## src/rtl/fuzzy_sched_pkg.sv

```systemverilog
// Shared types and constants for the fuzzy-zone scheduler.
package fuzzy_sched_pkg;

  // Job sequencing states.
  typedef enum logic [1:0] {
    S_IDLE   = 2'd0,
    S_LAUNCH = 2'd1,
    S_WAIT   = 2'd2,
    S_RESP   = 2'd3
  } state_t;

  // Result reported to a zone whose job timed out.
  localparam logic [7:0] G_TIMEOUT = 8'h00;

  // Width of a zone index; never narrower than one bit.
  function automatic int idx_width(input int n_zones);
    return (n_zones > 1) ? $clog2(n_zones) : 1;
  endfunction

endpackage

```

## src/rtl/fuzzy_zone_scheduler_if.sv

```systemverilog
// Zone-side request/grant bus plus the handshake towards the fuzzy core.
interface fuzzy_zone_scheduler_if #(
  parameter int N_ZONES = 4
);

  logic [N_ZONES-1:0]   req;
  logic [8*N_ZONES-1:0] T_in;
  logic [8*N_ZONES-1:0] dT_in;
  logic [N_ZONES-1:0]   gnt;
  logic [N_ZONES-1:0]   done;
  logic [N_ZONES-1:0]   err;
  logic [7:0]           G_res;

  logic                 core_start;
  logic [7:0]           core_T;
  logic [7:0]           core_dT;
  logic                 core_busy;
  logic                 core_valid;
  logic [7:0]           core_G;

  // Scheduler view.
  modport slave (
    input  req, T_in, dT_in, core_busy, core_valid, core_G,
    output gnt, done, err, G_res, core_start, core_T, core_dT
  );

  // Environment view: the zones and the fuzzy core.
  modport master (
    output req, T_in, dT_in, core_busy, core_valid, core_G,
    input  gnt, done, err, G_res, core_start, core_T, core_dT
  );

endinterface

```

## src/rtl/rr_arbiter.sv

```systemverilog
// Combinational round-robin search: first requester at or above ptr,
// wrapping from N_ZONES-1 back to 0.
module rr_arbiter #(
  parameter int N_ZONES = 4,
  parameter int IW      = 2
) (
  input  logic [N_ZONES-1:0] req,
  input  logic [IW-1:0]      ptr,
  output logic [N_ZONES-1:0] gnt_onehot,
  output logic [IW-1:0]      idx
);

  logic          found;
  logic [IW-1:0] cand;

  // Zone index ptr+k, wrapped into 0..N_ZONES-1 (ptr is always in range).
  function automatic logic [IW-1:0] wrap_idx(input logic [IW-1:0] p, input int k);
    int s;
    s = int'(p) + k;
    if (s >= N_ZONES) s = s - N_ZONES;
    return IW'(s);
  endfunction

  // Walk the zones in priority order and keep the first one requesting.
  always_comb begin
    // NOTE: every output of a combinational block gets a default before any
    // branch; a path that leaves one unassigned would infer a latch.
    gnt_onehot = '0;
    idx        = '0;
    found      = 1'b0;
    cand       = '0;
    for (int k = 0; k < N_ZONES; k++) begin
      cand = wrap_idx(ptr, k);
      if (!found && req[cand]) begin
        found            = 1'b1;
        idx              = cand;
        gnt_onehot[cand] = 1'b1;
      end
    end
  end

endmodule

```

## src/rtl/fuzzy_zone_scheduler.sv

```systemverilog
// Shares one fuzzy core among N_ZONES requesters: round-robin capture of a
// zone's operands, one start pulse, bounded wait for the result, then a
// done (result) or err (timeout) pulse back to the served zone.
module fuzzy_zone_scheduler
  import fuzzy_sched_pkg::*;
#(
  parameter int N_ZONES = 4,
  parameter int TMO_CYC = 63
) (
  input  logic                   clk,
  input  logic                   rst,
  fuzzy_zone_scheduler_if.slave  bus
);

  localparam int IW = idx_width(N_ZONES);
  localparam int CW = $clog2(TMO_CYC + 1);
  // Counter value seen in the TMO_CYC-th WAIT cycle; the counter reaches
  // TMO_CYC at the end of that cycle.
  localparam logic [CW-1:0] TMO_LAST = CW'(TMO_CYC - 1);
  localparam logic [IW-1:0] IDX_MAX  = IW'(N_ZONES - 1);

  state_t               state;
  logic [IW-1:0]        ptr;
  logic [IW-1:0]        idx;
  logic [CW-1:0]        tmo_cnt;
  logic [IW-1:0]        arb_idx;
  logic [N_ZONES-1:0]   arb_gnt;

  rr_arbiter #(
    .N_ZONES (N_ZONES),
    .IW      (IW)
  ) u_rr_arbiter (
    .req        (bus.req),
    .ptr        (ptr),
    .gnt_onehot (arb_gnt),
    .idx        (arb_idx)
  );

  // Job sequencer; every output is registered here.
  always_ff @(posedge clk) begin
    if (rst) begin
      // NOTE: this block holds only control and output flops (no memory
      // arrays), so all of it is cleared; a reset mid-job drops the job
      // without a done or err pulse.
      state          <= S_IDLE;
      ptr            <= '0;
      idx            <= '0;
      tmo_cnt        <= '0;
      bus.gnt        <= '0;
      bus.done       <= '0;
      bus.err        <= '0;
      bus.core_start <= 1'b0;
      bus.G_res      <= '0;
      bus.core_T     <= '0;
      bus.core_dT    <= '0;
    end else begin
      // NOTE: sequential state uses non-blocking assignments only, so every
      // right-hand side below sees the value from before this edge.
      bus.done       <= '0;
      bus.err        <= '0;
      bus.core_start <= 1'b0;
      case (state)
        S_IDLE: begin
          if (|bus.req) begin
            idx            <= arb_idx;
            bus.gnt        <= arb_gnt;
            bus.core_T     <= bus.T_in[8*arb_idx +: 8];
            bus.core_dT    <= bus.dT_in[8*arb_idx +: 8];
            bus.core_start <= 1'b1;
            state          <= S_LAUNCH;
          end
        end
        S_LAUNCH: begin
          tmo_cnt <= '0;
          state   <= S_WAIT;
        end
        S_WAIT: begin
          tmo_cnt <= tmo_cnt + 1'b1;
          // A result in the last allowed cycle still counts as success.
          if (bus.core_valid) begin
            bus.G_res     <= bus.core_G;
            bus.done[idx] <= 1'b1;
            state         <= S_RESP;
          end else if (tmo_cnt == TMO_LAST) begin
            bus.G_res     <= G_TIMEOUT;
            bus.err[idx]  <= 1'b1;
            state         <= S_RESP;
          end
        end
        S_RESP: begin
          bus.gnt <= '0;
          ptr     <= (idx == IDX_MAX) ? '0 : idx + 1'b1;
          state   <= S_IDLE;
        end
        default: state <= S_IDLE;
      endcase
    end
  end

endmodule

```

## src/flat_wrapper.sv

```systemverilog
// flat-port wrapper written by rule: the top's interface ports become plain ports
module fuzzy_zone_scheduler_flat import fuzzy_sched_pkg::*;
#(
  parameter int N_ZONES = 4,
  parameter int TMO_CYC = 63
)
  (clk, rst, bus_req, bus_T_in, bus_dT_in, bus_core_busy, bus_core_valid, bus_core_G, bus_gnt, bus_done, bus_err, bus_G_res, bus_core_start, bus_core_T, bus_core_dT);
  fuzzy_zone_scheduler_if #(.N_ZONES(N_ZONES)) bus_i ();
  input  logic clk;
  input  logic rst;
  input wire logic [$bits(bus_i.req)-1:0] bus_req;
  input wire logic [$bits(bus_i.T_in)-1:0] bus_T_in;
  input wire logic [$bits(bus_i.dT_in)-1:0] bus_dT_in;
  input wire logic [$bits(bus_i.core_busy)-1:0] bus_core_busy;
  input wire logic [$bits(bus_i.core_valid)-1:0] bus_core_valid;
  input wire logic [$bits(bus_i.core_G)-1:0] bus_core_G;
  output wire logic [$bits(bus_i.gnt)-1:0] bus_gnt;
  output wire logic [$bits(bus_i.done)-1:0] bus_done;
  output wire logic [$bits(bus_i.err)-1:0] bus_err;
  output wire logic [$bits(bus_i.G_res)-1:0] bus_G_res;
  output wire logic [$bits(bus_i.core_start)-1:0] bus_core_start;
  output wire logic [$bits(bus_i.core_T)-1:0] bus_core_T;
  output wire logic [$bits(bus_i.core_dT)-1:0] bus_core_dT;
  assign bus_i.req = bus_req;
  assign bus_i.T_in = bus_T_in;
  assign bus_i.dT_in = bus_dT_in;
  assign bus_i.core_busy = bus_core_busy;
  assign bus_i.core_valid = bus_core_valid;
  assign bus_i.core_G = bus_core_G;
  assign bus_gnt = bus_i.gnt;
  assign bus_done = bus_i.done;
  assign bus_err = bus_i.err;
  assign bus_G_res = bus_i.G_res;
  assign bus_core_start = bus_i.core_start;
  assign bus_core_T = bus_i.core_T;
  assign bus_core_dT = bus_i.core_dT;
  fuzzy_zone_scheduler #(.N_ZONES(N_ZONES), .TMO_CYC(TMO_CYC)) u_core (.clk(clk), .rst(rst), .bus(bus_i));
endmodule
```

## config.mk

```make
export PLATFORM = asap7
export DESIGN_NAME = fuzzy_zone_scheduler_flat
export DESIGN_NICKNAME = d
export VERILOG_FILES = /design/src/rtl/fuzzy_sched_pkg.sv /design/src/rtl/fuzzy_zone_scheduler_if.sv /design/src/rtl/rr_arbiter.sv /design/src/rtl/fuzzy_zone_scheduler.sv /design/src/flat_wrapper.sv
export SDC_FILE = /design/constraint.sdc
export NUM_CORES = 1
export LEC_CHECK = 0
export ABC_AREA = 1
export ABC_CLOCK_PERIOD_IN_PS = 444
export BUFFER_PORTS_ARGS = -buffer_cell BUFx4_ASAP7_75t_R
export CORE_UTILIZATION = 53
export CORNER = TC
export CTS_CLUSTER_DIAMETER = 20
export CTS_CLUSTER_SIZE = 24
export DETAILED_ROUTE_END_ITERATION = 8
export PLACE_DENSITY = 0.82
export SLEW_MARGIN = 20
export SYNTH_ARGS = -nofsm -noshare
export SYNTH_HDL_FRONTEND = slang
export SYNTH_SLANG_ARGS = --single-unit
```

## constraint.sdc

```tcl
# times in ps, capacitances in fF
create_clock -name clk -period 444 [get_ports clk]
set_input_delay 22.2 -clock clk [delete_from_list [all_inputs] [get_ports clk]]
set_output_delay 22.2 -clock clk [all_outputs]
set_load 5 [all_outputs]
```

==> results of run 1 <==
layer usage:
metal	global-route usage (%)	share of wire, %	up-vias
M1	-	-	1659
M2	21.8	35	2071
M3	19.9	47	242
M7	0	0	-
M4	3.84	11	62
M5	3.86	5.5	0
M6	0	0	0
cells by family (layout without fill, tap and decap cells):
| family | count (synthesis) | in the layout | share of synthesized area (%) |
|---|---|---|---|
| simple gates | 138 | 138 | 28.2 |
| compound gates | 137 | 137 | 31.8 |
| buf+inv | 88 | 230 | 10.2 |
| flops | 49 | 49 | 29.1 |
| xor+xnor | 2 | 2 | 0.654 |
state kept, by name, summed over array words and instances, names as in the netlist:
| register | flops |
|---|---|
| u_core.tmo_cnt | 6 |
| u_core.bus.G_res | 8 |
| u_core.idx | 2 |
| u_core.bus.core_start | 1 |
| u_core.ptr | 2 |
| u_core.bus.err | 4 |
| u_core.bus.core_T | 8 |
| u_core.state | 2 |
| u_core.bus.gnt | 4 |
| u_core.bus.done | 4 |
| u_core.bus.core_dT | 8 |
through the flow:
stage	total power, W	cell area [sq um]	std cells
global route	0.000493	65.3	626
CTS	0.000476	64.3	613
floorplan	0.000332	49.1	414
global placement	0.000383	61.5	582
finish	0.000479	65.3	626
detailed placement	0.000385	61.5	582
cell type report:
| cell class | instances | area share (%) |
|---|---|---|
| multi-input cells | 277 | 45.6 |
| repair buffers | 158 | 23.2 |
| flip-flops and latches | 49 | 21.9 |
| inverters | 64 | 4.44 |
| well taps | 70 | 3.12 |
| clock buffers | 7 | 1.54 |
| clock inverters | 1 | 0.179 |
critical path, stage by stage (launching register included):
cell	delay [ps]
DFFHQNx2	92
INVx2	28
OAI21x1	25
NOR2x1	22
NOR2x2	20
OAI21x1	26
NOR2x2	28
AOI21x1	27
NAND2x2	34
NOR2x2	45
OAI21x1	23
OAI21x1	11
BUFx2	22
power by group through the flow:
stage	Sequential, W	Clock (W)	Combinational, W
detailed placement	0.000172	0	0.000213
global route	0.000166	0.0000944	0.000233
finish	0.000165	0.0000918	0.000223
CTS	0.000165	0.0000912	0.000219
floorplan	0.000169	0	0.000164
global placement	0.000171	0	0.000211
path summary, 6_finish.rpt:
kind                            depth (start not counted)  slack, ps                                 end                      startpoint
worst max-delay path                                   12         25  u_core.bus.core_dT[3]$_SDFFE_PP0P_      u_core.ptr[1]$_SDFFE_PP0P_
worst min-delay path                                    5        0.2   u_core.bus.core_T[2]$_SDFFE_PP0P_                    bus_T_in[18]
worst max register to register                         12         25  u_core.bus.core_dT[3]$_SDFFE_PP0P_      u_core.ptr[1]$_SDFFE_PP0P_
worst min register to register                          2         64      u_core.bus.gnt[0]$_SDFFE_PP0P_  u_core.bus.gnt[0]$_SDFFE_PP0P_
layout by cell type (no fill, tap or decap), drive strengths merged, types with 2 or more instances in the layout:
cell,count
INV,65
OR3,6
NAND2,26
OA211,5
AO22,9
BUF,165
OA21,20
DFFHQN,49
AOI21,26
AND2,5
OAI21,55
NAND3,16
AND4,4
NOR2,48
AO21,16
AND3,32
AOI211,2
repair_timing:
action	CTS	global route
resized for setup	0	2
endpoints found under the hold margin	21	11
setup endpoints to repair	0	12
setup buffers	0	2
hold buffers	23	11
==> run_results.csv, run 1 <==
group,metric,value,unit
outcome,status,"finished, final reports clean",
drt,ant_nets,0,
finish,layout-drive-gt1-share,38.3,%
finish,multi_input_area,29.8,sq um
global_routing,grt_pass1_wl,1.83,mm
power_and_ir_drop,power_frac_seq,34.4,%
logic_synthesis,yosysMostFrequentCell,"INVx1",
finish,utilization,72.3,%
cts,cts_buffers,5,
timing,finalCritPeriodShare,94.3,%
timing,fin_setup_tns,0,ps
placed_design,finalWeightedCongestion,0.558,
power_and_ir_drop,powerDensity,7330,nW/um^2
timing,finalSetupViolations,0,
timing,max_slew_margin,62.5,%
timing,period_minus_slack,419,ps
drt,vias,4034,
cts,clockBufferDepth,2,
global_routing,grt_max_degree,34,
finish,num-nets-final,635,
floorplanning,die_h,11.6,um
logic_synthesis,syn_area_per_cell,0.119,sq um
setup_path,criticalPathCategory,"reg -> reg",
cts,clock_latency,60,ps
logic_synthesis,yosys.area.top_type,"DFFHQNx1",
logic_synthesis,synth_ff_type,"DFFHQNx1",
cts,htree_levels,2,
cts,root_buffer,"BUFx2",
floorplanning,rows,35,
power_and_ir_drop,combPwrFrac,46.5,%
finish,antenna_cells,0,
logic_synthesis,yosys_warnings,1,
placed_design,port_buffers,115,
global_routing,grt_pass1_vias,4011,
logic_synthesis,ys_seq_elements,49,
setup_path,cp.required,493,ps
run,drv_cap,0,
cts,clk_transition_reported_paths,50,ps
power_and_ir_drop,clockPowerShare,19.2,%
cts,cts_sinks,49,
drt,viasPerCell,6.44,
drt,wl_m2,385,um
global_routing,grt_use_total,10.1,%
setup_path,cp_max_fo,9,
logic_synthesis,ys_types,32,
floorplanning,die-area,135,sq um
logic_synthesis,syn_area,49.1,sq um
power_and_ir_drop,switching_share,39.0,%
timing,rsz0062_at_grt,"false",
floorplanning,die_w,11.6,um
finish,synthToLayoutAreaGrowth,33.2,%
cts,cts_tree,"built",
logic_synthesis,ys_top_cells_by_count,"INVx1 (60), OAI21x1 (55), DFFHQNx1 (49)",
drt,drcViolationCount,0,
timing,hold_viol,0,
logic_synthesis,synth_nets,494,
power_and_ir_drop,ir_drop,0.00230,V
finish,fillCellCount,491,
floorplanning,core_area,90.3,sq um
floorplanning,initial_utilization,54.3,%
setup_path,crit_arrival,468,ps
drt,first_pass_iters,4,
drt,dr_wl_m4,125,um
power_and_ir_drop,p_leak,59.7,nW
logic_synthesis,netlist_top_cells_area,"DFFHQNx1 (29%), OAI21x1 (13%), NOR2x1 (7.3%), AOI21x1 (6.2%), AND3x1 (5.7%)",
setup_path,endpoint_kind,"flip-flop",
setup_path,cp-start-kind,"flip-flop",
timing,fmax,2390,MHz
power_and_ir_drop,intPower,0.000292,W
drt,dr_wl_m3,515,um
hold_path,hp-class,"in -> reg",
logic_synthesis,netlist.area_leader.share,29.1,%
finish,seqCellArea,14.3,sq um
power_and_ir_drop,p_sw,0.000187,W
logic_synthesis,ys_seq_area_share,29.1,%
logic_synthesis,synthArstFlopShare,0,%
timing,fin_ws,25.5,ps
drt,totalWireLength,1.09,mm
timing,finalMaxSlewViolations,0,
drt,avgRoutedWirePerCell,1.74,um
timing,tightest_slew,120,ps
timing,clock_skew,6.35,ps
global_routing,gr-total-overflow,0,
placed_design,dpl.hpwl,824,um
logic_synthesis,syn_inst,414,
placed_design,preCtsSetupSlack,30.1,ps
floorplanning,ios,117,
timing,whs,0.196,ps
drt,drtIter0Drc,72,
(Power assumes the default switching activity.)
==> inputs of run 2 (changes only) <==
--- a/config.mk
+++ b/config.mk
@@ -8,12 +8,11 @@
 export ABC_AREA = 1
 export ABC_CLOCK_PERIOD_IN_PS = 444
 export BUFFER_PORTS_ARGS = -buffer_cell BUFx4_ASAP7_75t_R
-export CORE_UTILIZATION = 53
+export CORE_UTILIZATION = 35
 export CORNER = TC
 export CTS_CLUSTER_DIAMETER = 20
 export CTS_CLUSTER_SIZE = 24
 export DETAILED_ROUTE_END_ITERATION = 8
-export PLACE_DENSITY = 0.82
 export SLEW_MARGIN = 20
 export SYNTH_ARGS = -nofsm -noshare
 export SYNTH_HDL_FRONTEND = slang
==> run 2 against run 1 <==
  * Clock skew shrank 2.5 ps
  * Global-route usage shrank 2.9 points
  * First-iteration DRC count shrank 22%
  * Largest cell class unchanged
  * Design area shrank 2.6%
  * Fmax grew 1.8%
  * Total power shrank 4.5%
==> run_results.csv, run 2 (synthesized netlist as in run 1, its figures left out) <==
group,metric,value,unit
drt,first_pass_iters,3,
cts,clock_latency,58,ps
drt,vias,3844,
setup_path,criticalPathCategory,"reg -> reg",
cts,cts_buffers,5,
global_routing,grt_pass1_wl,1.84,mm
global_routing,grt_use_total,7.25,%
finish,layout-drive-gt1-share,34.8,%
timing,rsz0062_at_grt,"false",
setup_path,crit_arrival,456,ps
power_and_ir_drop,switching_share,39.9,%
timing,fin_setup_tns,0,ps
drt,drtIter0Drc,56,
outcome,status,"finished, final reports clean",
timing,clock_skew,3.81,ps
cts,clk_transition_reported_paths,30,ps
timing,finalMaxSlewViolations,0,
finish,design_area,63.6,sq um
timing,hold_viol,0,
finish,utilization,46.6,%
finish,synthToLayoutAreaGrowth,29.7,%
global_routing,gr-total-overflow,0,
floorplanning,die_w,13.8,um
finish,mostFrequentLayoutCells,"BUFx4 (120), INVx1 (60), OAI21x1 (55), DFFHQNx1 (49), NOR2x1 (41)",
timing,max_slew_margin,61.1,%
finish,final_common_cell,"BUFx4",
setup_path,crit_path_max_incr_delay,93,ps
placed_design,dpl.hpwl,878,um
power_and_ir_drop,power_frac_seq,36.0,%
placed_design,finalWeightedCongestion,0.530,
drt,avgRoutedWirePerCell,1.80,um
cts,cts_resized,0,
timing,tightest_slew,124,ps
timing,finalCritPeriodShare,92.6,%
hold_path,hold_depth,4,
power_and_ir_drop,intPower,0.000275,W
floorplanning,core_area,137,sq um
cts,cts_tree,"built",
placed_design,port_buffers,115,
cts,cts_hold_buf,9,
setup_path,cp_max_fo,33,
cts,cts_sinks,49,
power_and_ir_drop,combPwrFrac,47.0,%
floorplanning,die-area,192,sq um
run,drv_cap,0,
finish,fillCellCount,706,
floorplanning,rows,43,
setup_path,r2r_end,"u_core.bus.core_dT[0]$_SDFFE_PP0P_",
drt,ant_nets,0,
drt,totalWireLength,1.11,mm
floorplanning,initial_utilization,35.9,%
global_routing,grt_max_degree,34,
timing,period_minus_slack,411,ps
floorplanning,die_h,13.8,um
drt,viasPerCell,6.25,
power_and_ir_drop,powerDensity,7190,nW/um^2
finish,antenna_cells,0,
finish,num-nets-final,608,
hold_path,worstHoldStart,"bus_T_in[6]",
hold_path,hp-class,"in -> reg",
setup_path,cp.required,489,ps
setup_path,ff2ff_path_depth,11,
setup_path,r2r_setup_slack,33,ps
timing,finalSetupViolations,0,
setup_path,crit_slowest_cell,"DFFHQNx1",
setup_path,crit_chain,"INVx2 > OAI21x1 > NOR2x1 > NOR2x2 > OAI21x1 > OAI21x1 > BUFx3 > NAND3x1 > NAND2x1 > AOI21x1 > OAI21x1",
placed_design,dpl-instance-area,61.9,sq um
global_routing,grt_pass1_vias,3831,
power_and_ir_drop,clockPowerShare,17.0,%
hold_path,holdPathEnd,"u_core.bus.core_T[6]$_SDFFE_PP0P_",
setup_path,reg2reg_from,"u_core.ptr[1]$_SDFFE_PP0P_",
power_and_ir_drop,p_leak,56.6,nW
setup_path,cp-start-kind,"flip-flop",
cts,htree_levels,2,
drt,drcViolationCount,0,
power_and_ir_drop,p_sw,0.000183,W
finish,reg_top3,"u_core.bus.G_res: 8 flops, u_core.bus.core_T: 8 flops, u_core.bus.core_dT: 8 flops",
power_and_ir_drop,ir_drop,0.00167,V
setup_path,endpoint_kind,"flip-flop",
floorplanning,ios,117,
setup_path,crit_top_cell,"OAI21x1",
cts,clockBufferDepth,2,
cts,cts_setup_buffers,0,
cts,root_buffer,"BUFx4",
timing,fmax,2430,MHz
==> run 2: cell types whose count changed in the layout (fill, tap and decap cells not counted) <==
cell	change
BUFx2	-30
BUFx4	+5
BUFx6f	-2
DFFHQNx1	+2
DFFHQNx2	-2
BUFx24	-1
CKINVDCx5p33	+1
INVx3	+1
INVx6	-1
==> run 2: cell type report <==
class                           instances  area, sq um  area share [%]
Multi-Input combinational cell        277         29.8            46.8
Sequential cell                        49         14.3            22.5
Timing Repair Buffer                  131         13.1            20.5
Inverter                               64         2.90            4.56
Tap cell                               86         2.51            3.94
Clock buffer                            6        0.714            1.12
Clock inverter                          2        0.394           0.619
==> run 2: layer usage <==
metal  track usage [%]  part of all wire, %  routed length (um)
M6                   0                    0                   0
M3                13.2                   44                 485
M7                   0                    0                   0
M4                3.83                   10                 115
M5                1.96                  3.7                  41
M2                16.6                   42                 465
==> run 2: critical path, delay by kind of cell (launching register included) <==
| kind | cells | cell delay [ps] |
|---|---|---|
| AOI/OAI and AO/OA | 5 | 111 |
| and+or+nand+nor | 4 | 85 |
| DFF | 1 | 93 |
| buffers and inverters | 2 | 91 |
==> run 2: how the worst max path moves through the flow <==
stage | cells past startpoint | from | slack, ps | endpoint
after floorplan | 11 | u_core.ptr[0]$_SDFFE_PP0P_ | 101 | u_core.bus.core_T[1]$_SDFFE_PP0P_
after global placement | 11 | u_core.ptr[1]$_SDFFE_PP0P_ | 41 | u_core.bus.core_dT[7]$_SDFFE_PP0P_
after detailed placement | 11 | u_core.ptr[1]$_SDFFE_PP0P_ | 38 | u_core.bus.core_dT[0]$_SDFFE_PP0P_
after CTS | 11 | u_core.ptr[1]$_SDFFE_PP0P_ | 35 | u_core.bus.core_dT[0]$_SDFFE_PP0P_
after global routing | 11 | u_core.ptr[1]$_SDFFE_PP0P_ | 14 | u_core.bus.core_dT[3]$_SDFFE_PP0P_
final | 11 | u_core.ptr[1]$_SDFFE_PP0P_ | 33 | u_core.bus.core_dT[0]$_SDFFE_PP0P_
==> run 2: through the flow <==
| stage | instances | hold slack, ps | setup WS [ps] | power, W |
|---|---|---|---|---|
| 6_report | 615 | 4.70 | 32.8 | 0.000457 |
| 5_1_grt | 615 | 2.59 | 13.6 | 0.000476 |
| 4_1_cts | 615 | 3.67 | 34.6 | 0.000462 |
| 3_5_place_dp | 598 | 56.0 | 38.4 | 0.000387 |
| 3_3_place_gp | 598 | 56.0 | 41.3 | 0.000385 |
| 2_1_floorplan | 414 | 31.3 | 101 | 0.000332 |
==> run 2: power groups by stage <==
stage	logic, W	clock network, W	registers (W)
floorplan	0.000164	0	0.000169
global placement	0.000215	0	0.000171
detailed placement	0.000216	0	0.000171
CTS	0.000217	0.0000794	0.000165
global route	0.000226	0.0000833	0.000166
finish	0.000215	0.0000776	0.000165
